## src/rtl/gfx_pkg.sv

```systemverilog
// -----------------------------------------------------------------------------
// gfx_pkg
// Shared definitions for the graphics command scheduler:
//   - opcode constants accepted on cmd_op (LINE, RECT_FILL, RECT_MOVE)
//   - sched_state_t, the scheduler FSM state type
//   - is_known_op(), true for any opcode that maps to an engine
// -----------------------------------------------------------------------------
package gfx_pkg;

    localparam logic [31:0] LINE      = 32'd1;
    localparam logic [31:0] RECT_FILL = 32'd2;
    localparam logic [31:0] RECT_MOVE = 32'd3;

    typedef enum logic [1:0] {
        IDLE,
        ISSUE,
        WAIT
    } sched_state_t;

    function automatic logic is_known_op(input logic [31:0] op);
        return (op == LINE) || (op == RECT_FILL) || (op == RECT_MOVE);
    endfunction

endpackage

```

## src/rtl/gfx_cmd_fifo.sv

```systemverilog
// -----------------------------------------------------------------------------
// gfx_cmd_fifo
// Synchronous command FIFO, DEPTH entries of WIDTH bits.
// Ports:
//   clk, reset        clock, asynchronous active-high reset (empties FIFO)
//   push, push_data   write request and data (ignored when full)
//   pop               read request (ignored when empty)
//   head              current head entry, valid whenever !empty
//   full, empty       status flags
//   level             occupancy, 0..DEPTH
// -----------------------------------------------------------------------------
module gfx_cmd_fifo
    import gfx_pkg::*;
#(
    parameter int DEPTH = 8,
    parameter int WIDTH = 32
) (
    input  logic                     clk,
    input  logic                     reset,
    input  logic                     push,
    input  logic [WIDTH-1:0]         push_data,
    input  logic                     pop,
    output logic [WIDTH-1:0]         head,
    output logic                     full,
    output logic                     empty,
    output logic [$clog2(DEPTH):0]   level
);

    localparam int AW = $clog2(DEPTH);

    logic [WIDTH-1:0] mem [DEPTH];
    // One extra MSB on each pointer: equal indices with differing MSBs
    // means the writer has lapped the reader (full).
    logic [AW:0]      wr_ptr_reg;
    logic [AW:0]      rd_ptr_reg;
    logic             do_push;
    logic             do_pop;

    assign do_push = push && !full;
    assign do_pop  = pop && !empty;

    // Storage has no reset so it maps onto plain RAM.
    always_ff @(posedge clk) begin
        if (do_push) begin
            mem[wr_ptr_reg[AW-1:0]] <= push_data;
        end
    end

    always_ff @(posedge clk or posedge reset) begin
        if (reset) begin
            wr_ptr_reg <= '0;
            rd_ptr_reg <= '0;
        end else begin
            if (do_push) wr_ptr_reg <= wr_ptr_reg + 1'b1;
            if (do_pop)  rd_ptr_reg <= rd_ptr_reg + 1'b1;
        end
    end

    // Head is read combinationally so the scheduler can capture it in the
    // same cycle it pops; a registered read would add a cycle of latency.
    assign head  = mem[rd_ptr_reg[AW-1:0]];
    assign empty = (wr_ptr_reg == rd_ptr_reg);
    assign full  = (wr_ptr_reg[AW] != rd_ptr_reg[AW]) &&
                   (wr_ptr_reg[AW-1:0] == rd_ptr_reg[AW-1:0]);
    assign level = wr_ptr_reg - rd_ptr_reg;

endmodule

```

## src/rtl/graphics_cmd_scheduler.sv

```systemverilog
// -----------------------------------------------------------------------------
// graphics_cmd_scheduler
// Queues opcodes from a producer and dispatches them one at a time to three
// drawing engines (line, rect fill, rect move), waiting for each engine's
// done before issuing the next command.
// Ports:
//   clk, reset                    clock, asynchronous active-high reset
//   cmd_valid, cmd_op, cmd_ready  producer handshake (cmd_ready = !full)
//   *_start                       one-cycle start pulse per engine
//   *_done                        engine completion (pulse or level)
//   busy                          FSM not idle or FIFO not empty
//   level                         FIFO occupancy
//   bad_op                        pulse when an unknown opcode is dropped
//   timeout                       pulse when the watchdog aborts a WAIT
// Build option:
//   GFX_SCHED_TIMEOUT_EN  enables the WAIT watchdog (TIMEOUT_CYCLES); when
//                         undefined, timeout is tied low and WAIT never ends
//                         without the matching done.
// -----------------------------------------------------------------------------
module graphics_cmd_scheduler
    import gfx_pkg::*;
#(
    parameter int DEPTH          = 8,
    parameter int TIMEOUT_CYCLES = 65535
) (
    input  logic                      clk,
    input  logic                      reset,
    input  logic                      cmd_valid,
    output logic                      cmd_ready,
    input  logic [31:0]               cmd_op,
    output logic                      line_start,
    output logic                      rect_fill_start,
    output logic                      rect_move_start,
    input  logic                      line_done,
    input  logic                      rect_fill_done,
    input  logic                      rect_move_done,
    output logic                      busy,
    output logic [$clog2(DEPTH):0]    level,
    output logic                      bad_op,
    output logic                      timeout
);

    if (DEPTH < 2 || DEPTH > 64 || (DEPTH & (DEPTH - 1)) != 0) begin : g_bad_depth
        $error("DEPTH must be a power of two in 2..64");
    end
    if (TIMEOUT_CYCLES < 1 || TIMEOUT_CYCLES > 1048575) begin : g_bad_timeout
        $error("TIMEOUT_CYCLES must be in 1..2^20-1");
    end

    sched_state_t state_reg;
    logic [31:0]  op_q_reg;
    logic         line_start_reg;
    logic         rect_fill_start_reg;
    logic         rect_move_start_reg;
    logic         bad_op_reg;

    logic         fifo_full;
    logic         fifo_empty;
    logic         fifo_push;
    logic         fifo_pop;
    logic [31:0]  fifo_head;
    logic         done_match;
    logic         wd_expire;

    assign cmd_ready = !fifo_full;
    assign fifo_push = cmd_valid && !fifo_full;
    assign fifo_pop  = (state_reg == IDLE) && !fifo_empty;

    gfx_cmd_fifo #(
        .DEPTH (DEPTH),
        .WIDTH (32)
    ) u_fifo (
        .clk       (clk),
        .reset     (reset),
        .push      (fifo_push),
        .push_data (cmd_op),
        .pop       (fifo_pop),
        .head      (fifo_head),
        .full      (fifo_full),
        .empty     (fifo_empty),
        .level     (level)
    );

    // Only the engine that owns the in-flight command can end the WAIT.
    always_comb begin
        done_match = 1'b0;
        if (state_reg == WAIT) begin
            unique case (op_q_reg)
                LINE:      done_match = line_done;
                RECT_FILL: done_match = rect_fill_done;
                RECT_MOVE: done_match = rect_move_done;
                default:   done_match = 1'b0;
            endcase
        end
    end

`ifdef GFX_SCHED_TIMEOUT_EN
    logic [19:0] wd_cnt_reg;
    logic        timeout_reg;

    // A matching done in the expiry cycle takes priority over the abort.
    assign wd_expire = (state_reg == WAIT) && !done_match &&
                       (wd_cnt_reg == 20'(TIMEOUT_CYCLES - 1));

    // Cleared during ISSUE so the count is 0 on the first WAIT cycle.
    always_ff @(posedge clk or posedge reset) begin
        if (reset) begin
            wd_cnt_reg  <= '0;
            timeout_reg <= 1'b0;
        end else begin
            timeout_reg <= wd_expire;
            if (state_reg == ISSUE) begin
                wd_cnt_reg <= '0;
            end else if (state_reg == WAIT) begin
                wd_cnt_reg <= wd_cnt_reg + 1'b1;
            end
        end
    end

    assign timeout = timeout_reg;
`else
    assign wd_expire = 1'b0;
    assign timeout   = 1'b0;
`endif

    // Start and bad_op pulses are decoded from the FIFO head at pop time so
    // that they appear, registered, exactly during the ISSUE cycle.
    always_ff @(posedge clk or posedge reset) begin
        if (reset) begin
            state_reg           <= IDLE;
            op_q_reg            <= '0;
            line_start_reg      <= 1'b0;
            rect_fill_start_reg <= 1'b0;
            rect_move_start_reg <= 1'b0;
            bad_op_reg          <= 1'b0;
        end else begin
            line_start_reg      <= 1'b0;
            rect_fill_start_reg <= 1'b0;
            rect_move_start_reg <= 1'b0;
            bad_op_reg          <= 1'b0;
            unique case (state_reg)
                IDLE: begin
                    if (!fifo_empty) begin
                        op_q_reg            <= fifo_head;
                        line_start_reg      <= (fifo_head == LINE);
                        rect_fill_start_reg <= (fifo_head == RECT_FILL);
                        rect_move_start_reg <= (fifo_head == RECT_MOVE);
                        bad_op_reg          <= !is_known_op(fifo_head);
                        state_reg           <= ISSUE;
                    end
                end
                ISSUE: begin
                    state_reg <= is_known_op(op_q_reg) ? WAIT : IDLE;
                end
                WAIT: begin
                    if (done_match || wd_expire) begin
                        state_reg <= IDLE;
                    end
                end
                default: state_reg <= IDLE;
            endcase
        end
    end

    assign line_start      = line_start_reg;
    assign rect_fill_start = rect_fill_start_reg;
    assign rect_move_start = rect_move_start_reg;
    assign bad_op          = bad_op_reg;
    assign busy            = (state_reg != IDLE) || !fifo_empty;

endmodule

```

## config.mk

```make
export PLATFORM = ihp-sg13g2
export DESIGN_NAME = graphics_cmd_scheduler
export DESIGN_NICKNAME = d
export VERILOG_FILES = /design/src/rtl/gfx_pkg.sv /design/src/rtl/gfx_cmd_fifo.sv /design/src/rtl/graphics_cmd_scheduler.sv
export SDC_FILE = /design/constraint.sdc
export NUM_CORES = 1
export LEC_CHECK = 0
export BUFFER_PORTS_ARGS = -buffer_cell sg13g2_buf_2
export CAP_MARGIN = 30
export CORE_MARGIN = 20
export CORE_UTILIZATION = 35
export CTS_CLUSTER_SIZE = 5
export DETAILED_ROUTE_END_ITERATION = 7
export HOLD_SLACK_MARGIN = 0.05
export PLACE_DENSITY = 0.59
export SLEW_MARGIN = 20
export SYNTH_ARGS = -nofsm -noshare
export SYNTH_HDL_FRONTEND = slang
export SYNTH_SLANG_ARGS = --single-unit
```

## constraint.sdc

```tcl
create_clock -name clk -period 4.5 [get_ports clk]
set_clock_uncertainty 0.15 [all_clocks]
set_input_delay 0.675 -clock clk [delete_from_list [all_inputs] [get_ports clk]]
set_output_delay 0.675 -clock clk [all_outputs]
set_load 0.005 [all_outputs]
```

After elaboration in Yosys (flattened, before gate mapping)
Memories as Yosys holds them, arrays and structs flattened.
Cells that the tools add are included.
{"block": "op_classes", "n_div": 0, "muxes": 16, "multipliers": 0, "n_bitwise": 1, "magnitude_cmp": 0, "addsub": 3, "n_reduce_logical": 17, "shift": 0, "eq_ne": 13}
{"cell": "$eq A32 B2 Y1 const B", "count": 4}
{"cell": "$eq A32 B1 Y1 const B", "count": 2}
{"cell": "$mux W1", "count": 11}
{"cell": "$add A4 B1 Y4 const B", "count": 2}
{"cell": "$mux W2", "count": 3}
{"cell": "$pmux W2 S3", "count": 1}
{"cell": "$logic_and A1 B1 Y1", "count": 5}
{"cell": "$logic_or A1 B1 Y1", "count": 5}
{"cell": "$eq A4 B4 Y1", "count": 1}
{"cell": "$ne A2 B2 Y1 const B", "count": 2}
{"cell": "$reduce_and A2 Y1", "count": 2}
{"cell": "$sub A4 B4 Y4", "count": 1}
{"cell": "$eq A3 B3 Y1", "count": 1}
{"cell": "$logic_not A1 Y1", "count": 3}
{"cell": "$pmux W1 S3", "count": 1}
{"cell": "$eq A2 B1 Y1 const B", "count": 1}
{"cell": "$eq A2 B2 Y1 const B", "count": 1}
{"cell": "$logic_not A2 Y1", "count": 1}
{"cell": "$reduce_bool A2 Y1", "count": 1}
{"cell": "$ne A1 B1 Y1", "count": 1}
{"cell": "$not A1 Y1", "count": 1}
{"block": "word_totals", "n_memories": 1, "ff_bits": 46, "ram_bits": 256, "wordCells": 59, "rom_bits": 0, "output_inout_bits": 11, "latch_bits": 0, "in_bits": 38}
{"memory": "u_fifo.mem", "words": 8, "word_bits": 32, "rd": 1, "rd_ports_with_merged_regs": 0, "wr": 1, "line": "gfx_cmd_fifo.sv:31", "text": "logic [WIDTH-1:0] mem [DEPTH];"}

Longest topological paths before layout
Gate-level depths: netlist of the first run.
{"block": "logic_depth", "ltp_word": 7, "mapped_depth": 10, "mapped_depth_nobuf": 6}

Cells and area by module
Synthesis of the first run repeated with hierarchy kept, for this count alone.
{"block": "hier_totals", "hier_cells": 889, "area_unflattened_um2": 25296.3}
{"module": "gfx_cmd_fifo", "cells_per_inst": 768, "n_inst": 1, "area_per_inst_um2": 22286.3}
{"module": "graphics_cmd_scheduler", "cells_per_inst": 121, "n_inst": 1, "area_per_inst_um2": 3010.1}

Least setup slack after synthesis of the first run
No wires, ideal clock.
{"block": "synth_timing", "path_kind": "reg2out", "startpoint": "register u_fifo.rd_ptr_reg[2]", "endpoint": "output level[3]", "setup_slack_ps": 2618, "stages_incl_launch_ff": 9, "t_required_ps": 3675, "t_arrival_ps": 1057, "path_cell_list": "dfrbpq_1 -> buf_8 -> buf_2 -> buf_4 -> buf_2 -> buf_2 -> o21ai_1 -> nand2_1 -> xor2_1"}
{"block": "synth_via", "elab_chain_len": 1}
{"item": "from (decl)", "line": "gfx_cmd_fifo.sv:35", "text": "logic [AW:0] rd_ptr_reg;"}
{"item": "from (signal assigned)", "line": "gfx_cmd_fifo.sv:55", "text": "if (do_pop) rd_ptr_reg <= rd_ptr_reg + 1'b1;"}
{"item": "$sub A4 B4 Y4", "line": "gfx_cmd_fifo.sv:65", "text": "assign level = wr_ptr_reg - rd_ptr_reg;"}
{"item": "to (decl)", "line": "graphics_cmd_scheduler.sv:38", "text": "output logic [$clog2(DEPTH):0] level,"}
No other way between the ends.

Worst setup path in the final report of the first run
{"block": "layout_timing", "startpoint": "register u_fifo.rd_ptr_reg[0]", "endpoint": "output level[1]"}
The elaborated chain is that of the path after synthesis.

==> impl_metrics.yaml, run 1 <==
grt:
  grt_max_degree: 17
  grt_use_total_pct: 6.189
  grt_pass1_vias: 9172
  grt_pass1_wl_um: 69430
  grt.overflow.total: 0
  antenna_found_initial: 0
floorplanning:
  fp.coreArea_mm2: 0.07330
  tapCellCount: 0
  die_h_um: 313.6
  io_pins: 49
  start_util_pct: 35.76
  num_rows: 71
  die-width_um: 313.6
  die_area_mm2: 0.09837
worst_setup_path:
  reg2reg_to: "rect_move_start"
  worstPathArrival_ns: 1.90
  r2r_start: "u_fifo.rd_ptr_reg[2]"
  ff2ff_setup_slack_ns: 1.89
  worstSetupEndpointType: "output pin"
  required_ns: 3.67
  rr_worst_depth: 9
  path_max_fanout: 8
  critPathKind: "reg2out"
  critPathLaunchType: "register"
final_layout:
  final-instance-count-excl-fill: 1339
  fin_util_pct: 42.73
  area_growth_pct: 19.50
  drive_above_1_share_pct: 10.60
  final_cell_area_mm2: 0.03132
  final_nets: 1375
  n_antenna_cell: 0
  largest_register_ffs: 256
synth:
  yosysTopAreaCell: "dfrbpq_1"
  synth.top_cell.area_share_pct: 56.45
  synthTopCellsByArea: "dfrbpq_1, mux2_1, mux4_1"
  seq_area_frac_synth_pct: 56.45
  synth_area_per_cell_um2: 27.08
  ys_types: 35
  syn_area_mm2: 0.02621
  syn_inst: 968
  yosysWarningCount: 1
  synth_flop_cell: "dfrbpq_1"
  synth-seq-cells: 302
detailed_routing:
  detail_route.wl_per_cell_um: 34.37
  vias: 8070
  drt-total-wl_um: 46030
  drc_errors: 0
  drt_iter0_drc: 292
  viasPerCell: 6.027
  drtAntennaViolNets: 0
  dr.pass1.iters: 4
timing:
  drv_fanout: 1
  finalSetupViolations: 0
  min_period_ns: 2.720
  fmax_mhz: 367.6
  grt_setup_unrepaired: "false"
  hold_viol: 0
  tightest_slew_ns: 0.6784
  fin_crit_sh_pct: 60.44
  slew_headroom_pct: 72.94
  drv_slew: 0
  tns_ns: 0
cts:
  worstSkewPairLatency_ns: 0.39
  cts_buffers: 78
  cts_resized: 0
  cts_max_level: 4
  cts_hold_buf: 0
  clkTransAtPathRegs_ns: 0.02
  clockRootBuffer: "buf_8"
  cts_tree: "built"
  cts.path.max_buffers: 3
  numClockSinks: 302
  post-cts-setup-buffer-count: 0
placed_design:
  place_inst: 1257
  dp_hpwl_um: 33690
  io_buffers: 47
  gp_congestion: 0.4757
  placed_area_mm2: 0.02764
pwr:
  ir_drop_v: 0.003187
  finalPower_uw: 11040
  powerDensity_mw_per_mm2: 352.6
  leakagePower_uw: 2.874
outcome:
  outcome: "complete, but fails checks"
  failed_checks: "max-fanout violations"
min_path:
  min_to: "op_q_reg[5]"
  hp-class: "reg2reg"
  hold_start: "op_q_reg[5]"
  worstHoldPathCells: 2
job:
  cap_violations: 0
## stage by stage
| step | hold slack (ns) | worst slack [ns] |
|---|---|---|
| 4_1_cts | 0.1347 | 1.763 |
| 2_1_floorplan | 0.1123 | 2.618 |
| 6_report | 0.1385 | 1.780 |
| 3_3_place_gp | 0.1268 | 1.929 |
| 3_5_place_dp | 0.1287 | 1.894 |
| 5_1_grt | 0.1465 | 1.604 |
## worst max path at each step
stage / start / endpoint / slack [ns] / cells after the start
2_1_floorplan: u_fifo.rd_ptr_reg[2] / level[3] / 2.62 / 8
3_3_place_gp: u_fifo.rd_ptr_reg[2] / rect_move_start / 1.93 / 9
3_5_place_dp: u_fifo.rd_ptr_reg[2] / rect_move_start / 1.89 / 9
4_1_cts: u_fifo.rd_ptr_reg[0] / level[1] / 1.76 / 5
5_1_grt: u_fifo.rd_ptr_reg[1] / level[3] / 1.60 / 8
6_report: u_fifo.rd_ptr_reg[0] / level[1] / 1.78 / 5
## cell families (layout without fill, tap and decap cells)
group | after synthesis | after routing | synth area share (%)
AO/OA/AOI/OAI | 43 | 43 | 1.564
XOR/XNOR | 15 | 15 | 0.8307
buffers and inverters | 105 | 221 | 5.711
flip-flops | 302 | 302 | 56.45
multiplexers | 386 | 386 | 31.29
other | 2 | 257 | 0.05538
AND/OR/NAND/NOR | 115 | 115 | 4.098
## area by class of cell
cell class	count	area, um^2
clock buffers	82	3676
fillers	4127	41980
inverters	9	50.80
multi-input cells	559	9903
flip-flops and latches	302	14790
tie cells	257	1865
repair buffers	130	1031
## synthesized netlist by cell type (2+ instances only)
cell type  number
or2_1           2
a21oi_1        24
inv_1           8
nor2b_1         5
nor2_1         32
nand2_1        15
nor2_2          2
o21ai_1        13
buf_8          31
xnor2_1        11
buf_16          4
nand3_1         3
nor3_1         17
buf_4           9
a22oi_1         3
mux2_1        326
mux4_1         60
and2_1          6
nor4_1         12
dfrbpq_1      302
buf_2          14
nor4_2          5
buf_1          38
nand2_2         4
xor2_1          4
a221oi_1        2
nand4_1         5
nand2b_1        4
## report_power, final
group,internal [uW],switching [uW]
Sequential,5230,481
Combinational,1110,604
Clock,2610,1010
## layer usage
| layer | GRT usage, % | up-vias | routed length [um] |
|---|---|---|---|
| Metal1 | - | 4311 | - |
| Metal2 | 14.00 | 3692 | 23000 |
| Metal3 | 11.02 | 67 | 22510 |
| Metal4 | 0 | 0 | 515 |
| Metal5 | 0 | - | 0 |
## placed cells by master, fill, tap and decap left out
cell / n
a21o_1: 1
a21oi_1: 24
a221oi_1: 2
a22oi_1: 3
and2_1: 6
and3_1: 1
buf_1: 82
buf_16: 80
buf_2: 48
buf_8: 2
dfrbpq_1: 302
inv_1: 8
inv_2: 1
mux2_1: 326
mux4_1: 60
nand2_1: 15
nand2_2: 4
nand2b_1: 4
nand3_1: 3
nand3b_1: 1
nand4_1: 5
nor2_1: 32
nor2_2: 2
nor2b_1: 5
nor3_1: 17
nor4_1: 12
nor4_2: 5
o21ai_1: 13
or2_1: 2
or3_1: 1
tiehi: 256
tielo: 1
xnor2_1: 11
xor2_1: 4
## critical path, cell delays in order, from the launching register on
cell and delay, ns:
dfrbpq_1 0.32, inv_1 0.33, buf_1 0.47, nor2_1 0.15, xnor2_1 0.12, buf_2 0.12
Note: power is estimated with default switching activity, not from simulation.
==> run 2, diff against run 1 <==
--- a/config.mk
+++ b/config.mk
@@ -5,6 +5,7 @@
 export SDC_FILE = /design/constraint.sdc
 export NUM_CORES = 1
 export LEC_CHECK = 0
+export ABC_AREA = 1
 export BUFFER_PORTS_ARGS = -buffer_cell sg13g2_buf_2
 export CAP_MARGIN = 30
 export CORE_MARGIN = 20
@@ -12,7 +13,7 @@
 export CTS_CLUSTER_SIZE = 5
 export DETAILED_ROUTE_END_ITERATION = 7
 export HOLD_SLACK_MARGIN = 0.05
-export PLACE_DENSITY = 0.59
+export PLACE_DENSITY = 0.61
 export SLEW_MARGIN = 20
 export SYNTH_ARGS = -nofsm -noshare
 export SYNTH_HDL_FRONTEND = slang
==> constraint.sdc (replaced) <==
create_clock -name clk -period 2.4 [get_ports clk]
set_clock_uncertainty 0.15 [all_clocks]
set_input_delay 0.36 -clock clk [delete_from_list [all_inputs] [get_ports clk]]
set_output_delay 0.36 -clock clk [all_outputs]
set_load 0.005 [all_outputs]
==> run 2 against run 1 <==
  * The flow still finishes with violations (max-fanout violations)
  * Via count rose by 45%
  * Synthesized area rose by 4.3%
  * Sequential power rose by 77%
  * First-iteration DRC count rose by 65%
  * Utilization fell by 0.56 points
  * Clock-buffer cell count did not move
  * Sequential share of layout area fell by 1.6 points
  * Clock power rose by 89%
  * Die area rose by 3.7%
  * Critical endpoint is now u_fifo.mem[3][28]
  * Largest cell class unchanged
==> impl_metrics.yaml, run 2 <==
worst_setup_path:
  crit_path_cell_trace: "xor2_1 > nor4_2 > nand2_2 > nand2_2 > nor2b_2 > nand3_1 > buf_2 > buf_1 > o21ai_1"
  reg2reg_to: "u_fifo.mem[3][28]"
  cp_slowest_cell: "nand3_1"
  cpPeakStageDelay_ns: 0.45
  cp_common_cell: "nand2_2"
  path_max_fanout: 7
  critPathLaunchType: "register"
  ff2ff_setup_slack_ns: 0.21
  rr_worst_depth: 9
  r2r_start: "u_fifo.rd_ptr_reg[0]"
  critPathKind: "reg2reg"
  required_ns: 2.42
  worstPathArrival_ns: 2.21
  worstSetupEndpointType: "register"
cts:
  cts_resized: 0
  cts_max_level: 4
  clkTransAtPathRegs_ns: 0.02
  cts_buffers: 78
  post-cts-setup-buffer-count: 0
  numClockSinks: 302
  clockRootBuffer: "buf_16"
  cts_tree: "built"
  cts_hold_buf: 0
  cts.path.max_buffers: 3
  worstSkewPairLatency_ns: 0.32
synth:
  syn_inst: 1652
  syn_area_mm2: 0.02734
  synthTopCellsByArea: "dfrbpq_1, nand2_1, o21ai_1"
  synth_area_per_cell_um2: 16.55
  ys_types: 31
  synth_most_common_cell: "nand2_1"
  yosysTopAreaCell: "dfrbpq_1"
  seq_area_frac_synth_pct: 54.12
  synth_commonest_cells: "nand2_1, dfrbpq_1, o21ai_1, nand3_1, inv_1"
  synth_flop_cell: "dfrbpq_1"
  synth-seq-cells: 302
  yosysWarningCount: 1
  synth.top_cell.area_share_pct: 54.12
pwr:
  powerDensity_mw_per_mm2: 610.6
  comb_power_share_pct: 14.5
  intPower_uw: 15610
  leakagePower_uw: 2.972
  p_sw_uw: 4201
  p_clk_share_pct: 34.5
  finalPower_uw: 19820
  swShare_pct: 21.20
  p_seq_share_pct: 51.1
  ir_drop_v: 0.01784
detailed_routing:
  drtAntennaViolNets: 0
  dr.pass1.iters: 5
  vias: 11715
  drt_iter0_drc: 482
  detail_route.wl_per_cell_um: 25.76
  drc_errors: 0
  viasPerCell: 5.571
  drt-total-wl_um: 54180
final_layout:
  drive_above_1_share_pct: 9.796
  area_growth_pct: 18.72
  layout_common_cells: "nand2_1, dfrbpq_1, o21ai_1, tiehi, buf_1"
  largest_register_ffs: 256
  final_cell_area_mm2: 0.03245
  n_antenna_cell: 0
  fin_util_pct: 42.17
  final_common_cell: "nand2_1"
  final_nets: 2139
timing:
  fmax_mhz: 457.3
  tightest_slew_ns: 0.5013
  tns_ns: 0
  finalSetupViolations: 0
  drv_slew: 0
  drv_fanout: 1
  slew_headroom_pct: 80.01
  fin_crit_sh_pct: 91.11
  min_period_ns: 2.187
  hold_viol: 0
  grt_setup_unrepaired: "false"
  setup_slack_ns: 0.2133
floorplanning:
  fp.coreArea_mm2: 0.07695
  num_rows: 73
  die_area_mm2: 0.1021
  start_util_pct: 35.52
  die-width_um: 319.5
  io_pins: 49
  die_h_um: 319.5
  tapCellCount: 0
grt:
  grt_max_degree: 17
  grt.overflow.total: 0
  grt_pass1_vias: 12071
  grt_use_total_pct: 6.982
  grt_pass1_wl_um: 83360
  metal3_usage_pct: 11.75
  grtUsagemetal2_pct: 16.65
  grt_busiest_layer: "Metal2"
  antenna_found_initial: 0
  grtUsagemetal4_pct: 0
outcome:
  outcome: "complete, but fails checks"
  failed_checks: "max-fanout violations"
placed_design:
  gp_congestion: 0.4728
  dp_hpwl_um: 39860
  placed_area_mm2: 0.02875
  io_buffers: 47
  pre_cts_ws_ns: 0.2415
min_path:
  hp-class: "in2reg"
  worstHoldPathCells: 4
  hold_start: "rect_move_done"
  min_to: "state_reg[1]"
job:
  cap_violations: 0
[run 2: cell count changes after synthesis, moves of 29 or more]
| cell | delta |
|---|---|
| a21oi_1 | +51 |
| buf_1 | -29 |
| inv_1 | +79 |
| mux2_1 | -326 |
| mux4_1 | -60 |
| nand2_1 | +423 |
| nand2_2 | +40 |
| nand2b_1 | +75 |
| nand3_1 | +102 |
| o21ai_1 | +279 |
[run 2: cell type report]
| class | instances | area, um^2 |
|---|---|---|
| Fill cell | 4744 | 44500 |
| Sequential cell | 302 | 14790 |
| Multi-Input combinational cell | 1142 | 9673 |
| Clock buffer | 82 | 3698 |
| Timing Repair Buffer | 227 | 1891 |
| Tie cell | 257 | 1865 |
| Inverter | 93 | 531.6 |
[run 2: power groups by stage]
stage / Sequential [uW] / Clock, uW / Combinational, uW
detailed placement: 10200 / 0 / 2840
CTS: 10100 / 6870 / 2870
finish: 10100 / 6830 / 2860
global placement: 10100 / 0 / 2760
floorplan: 9940 / 0 / 2470
global route: 10300 / 7080 / 3270
[run 2: how the worst max path moves through the flow]
stage | end | start | cells after the start | slack (ns)
finish | u_fifo.mem[3][28] | u_fifo.rd_ptr_reg[0] | 9 | 0.21
detailed placement | u_fifo.mem[3][24] | u_fifo.rd_ptr_reg[0] | 9 | 0.24
CTS | level[3] | u_fifo.rd_ptr_reg[0] | 9 | 0.17
global route | u_fifo.mem[3][29] | u_fifo.rd_ptr_reg[0] | 9 | 0.02
global placement | u_fifo.mem[3][24] | u_fifo.wr_ptr_reg[0] | 9 | 0.29
floorplan | bad_op | reset | 1 | 0.88
[run 2: logic make-up (layout without fill, tap and decap cells)]
family / Yosys count / after routing / synth area share (%)
AND/OR/NAND/NOR: 763 / 763 / 22.57
buffers and inverters: 206 / 402 / 10.44
XOR/XNOR: 12 / 12 / 0.6372
flip-flops: 302 / 302 / 54.12
AO/OA/AOI/OAI: 367 / 367 / 12.18
other: 2 / 257 / 0.05310
[run 2: through the flow]
stage / cells / hold slack (ns)
global route: 2103 / 0.08686
global placement: 2020 / 0.1243
CTS: 2103 / 0.06363
finish: 2103 / 0.1215
floorplan: 1907 / 0.1144
detailed placement: 2021 / 0.1286
[run 2: per-layer routing]
metal   wire length [um]  part of all wire, %
Metal5                 0                    0
Metal4               702                  1.3
Metal3             25000                   46
Metal2             28480                   53
[run 2: critical path, delay by kind of cell, from the launching register on]
kind                      cells  cell delay [ns]
and+or+nand+nor               5             0.84
buffers and inverters         2             0.41
xor gates and xnor gates      1             0.28
DFF                           1             0.25
AOI/OAI and AO/OA             1             0.11
==> run 3, diff against run 2 <==
--- a/config.mk
+++ b/config.mk
@@ -13,7 +13,7 @@
 export CTS_CLUSTER_SIZE = 5
 export DETAILED_ROUTE_END_ITERATION = 7
 export HOLD_SLACK_MARGIN = 0.05
-export PLACE_DENSITY = 0.61
+export PLACE_DENSITY = 0.59
 export SLEW_MARGIN = 20
 export SYNTH_ARGS = -nofsm -noshare
 export SYNTH_HDL_FRONTEND = slang
==> constraint.sdc (replaced) <==
create_clock -name clk -period 2.65 [get_ports clk]
set_clock_uncertainty 0.15 [all_clocks]
set_input_delay 0.3975 -clock clk [delete_from_list [all_inputs] [get_ports clk]]
set_output_delay 0.3975 -clock clk [all_outputs]
set_load 0.005 [all_outputs]
==> run 3 against run 2 <==
  * First-iteration DRC count down 3.7%
  * Final area decreased by 0.74%
  * The run still ends with max-fanout violations unresolved
  * Clock power fell by 9.4%
  * Utilization shrank 0.31 points
  * Sequential power down 9%
  * Critical endpoint is now level[3]
  * Sequential share of layout area rose by 0.34 points
  * Non-clock buffer count decreased by 15
  * Register-to-register slack better by 0.25 ns
  * Worst setup slack improved by 0.23 ns
  * Via count is 0.10% lower
==> impl_metrics.yaml, run 3 (synthesized netlist as in run 2, its figures left out) <==
floorplanning:
  die_h_um: 319.5
  die-width_um: 319.5
  io_pins: 49
  start_util_pct: 35.52
  num_rows: 73
  tapCellCount: 0
  die_area_mm2: 0.1021
  fp.coreArea_mm2: 0.07695
placed_design:
  placed_area_mm2: 0.02852
  gp_congestion: 0.4711
  dp_hpwl_um: 40600
  place_inst: 2006
  io_buffers: 47
worst_setup_path:
  required_ns: 2.10
  worstPathArrival_ns: 1.66
  crit_cells: 10
  rr_worst_depth: 10
  cp-startpoint: "u_fifo.rd_ptr_reg[0]"
  cp_common_cell: "nor2_1"
  ff2ff_setup_slack_ns: 0.46
  critPathKind: "reg2out"
  cp_slowest_cell: "dfrbpq_1"
  reg2reg_to: "u_fifo.mem[7][7]"
  r2r_start: "u_fifo.rd_ptr_reg[2]"
  worstSetupEndpointType: "output pin"
  worst-path-buf-inv: 4
  path_max_fanout: 7
  crit_path_cell_trace: "buf_1 > inv_2 > buf_2 > nor2_1 > nor2_1 > a21oi_1 > nor2_1 > nor2_1 > xnor2_1 > buf_2"
  crit_end: "level[3]"
  path_delay_family: "buffers and inverters"
  cpPeakStageDelay_ns: 0.23
  critPathLaunchType: "register"
pwr:
  leakagePower_uw: 2.988
  ir_drop_v: 0.01170
  powerDensity_mw_per_mm2: 555.7
job:
  cap_violations: 0
outcome:
  failed_checks: "max-fanout violations"
  outcome: "complete, but fails checks"
cts:
  cts_max_level: 4
  cts_tree: "built"
  clockRootBuffer: "buf_16"
  cts_resized: 0
  clkTransAtPathRegs_ns: 0.02
  post-cts-setup-buffer-count: 0
  cts.path.max_buffers: 3
  cts_hold_buf: 0
  numClockSinks: 302
  worstSkewPairLatency_ns: 0.31
  cts_buffers: 78
timing:
  holdWs_ns: 0.1336
  drv_slew: 0
  slew_headroom_pct: 81.73
  fmax_mhz: 452.9
  finalSetupViolations: 0
  tightest_slew_ns: 0.4581
  min_period_ns: 2.208
  drv_fanout: 1
  grt_setup_unrepaired: "false"
  tns_ns: 0
  fin_crit_sh_pct: 83.31
  hold_viol: 0
grt:
  grt.overflow.total: 0
  antenna_found_initial: 0
  grt_max_degree: 17
  grt_pass1_wl_um: 83350
  grt_pass1_vias: 12059
  grt_use_total_pct: 6.983
detailed_routing:
  drtAntennaViolNets: 0
  dr.pass1.iters: 4
  vias: 11703
  drt-total-wl_um: 54600
  detail_route.wl_per_cell_um: 26.15
  drc_errors: 0
  drt_iter0_drc: 464
  viasPerCell: 5.605
final_layout:
  final_common_cell: "nand2_1"
  largest_register_ffs: 256
  drive_above_1_share_pct: 9.626
  n_antenna_cell: 0
  area_growth_pct: 17.84
  final-instance-count-excl-fill: 2088
  final_cell_area_mm2: 0.03221
  layout_common_cells: "nand2_1, dfrbpq_1, o21ai_1, tiehi, buf_1"
  final_nets: 2124
  fillers: 4722
  fin_util_pct: 41.86
min_path:
  hp-class: "reg2reg"
==> run 3: final cells by class <==
cell class	count	area, um^2	area share (%)
clock buffer	82	3698	11.48
tie	257	1865	5.790
inverter	93	531.6	1.650
multi-input combinational	1142	9673	30.03
sequential	302	14790	45.93
timing repair buffer	212	1651	5.126
==> run 3: worst min path at each step <==
stage                      start                end  slack, ns  depth (start not counted)
3_5_place_dp   u_fifo.mem[4][19]  u_fifo.mem[4][19]       0.13                          2
3_3_place_gp   u_fifo.mem[4][12]  u_fifo.mem[4][12]       0.12                          2
6_report       u_fifo.mem[4][10]  u_fifo.mem[4][10]       0.13                          2
5_1_grt           rect_move_done       state_reg[1]       0.13                          4
4_1_cts           rect_move_done       state_reg[1]       0.12                          4
2_1_floorplan  u_fifo.mem[7][26]  u_fifo.mem[7][26]       0.11                          2
==> run 3: per-layer routing <==
| metal | share of wire, % | wire length, um | vias to the layer above | global-route usage, % |
|---|---|---|---|---|
| Metal4 | 1.9 | 1050 | 0 | 0 |
| Metal3 | 45 | 24790 | 150 | 11.56 |
| Metal1 | - | - | 6210 | - |
| Metal5 | 0 | 0 | - | 0 |
| Metal2 | 53 | 28760 | 5343 | 16.89 |
==> run 3: through the flow <==
step                      worst slack (ns)  power, uW
after global routing                0.2885      18630
after CTS                           0.3969      17970
after global placement              0.5236      11650
after floorplan                      1.091      11250
final                               0.4422      17900
after detailed placement            0.4662      11750
==> run 3: tightest hold or removal path, cell delays in order, from the launching register on <==
cell and delay (ns):
dfrbpq_1 0.17, nand2_1 0.04, o21ai_1 0.04
==> run 3: where the power goes <==
group	switching [uW]	internal, uW
registers	606	8580
clock network	1740	4450
logic	1460	1070
total	3800	14100
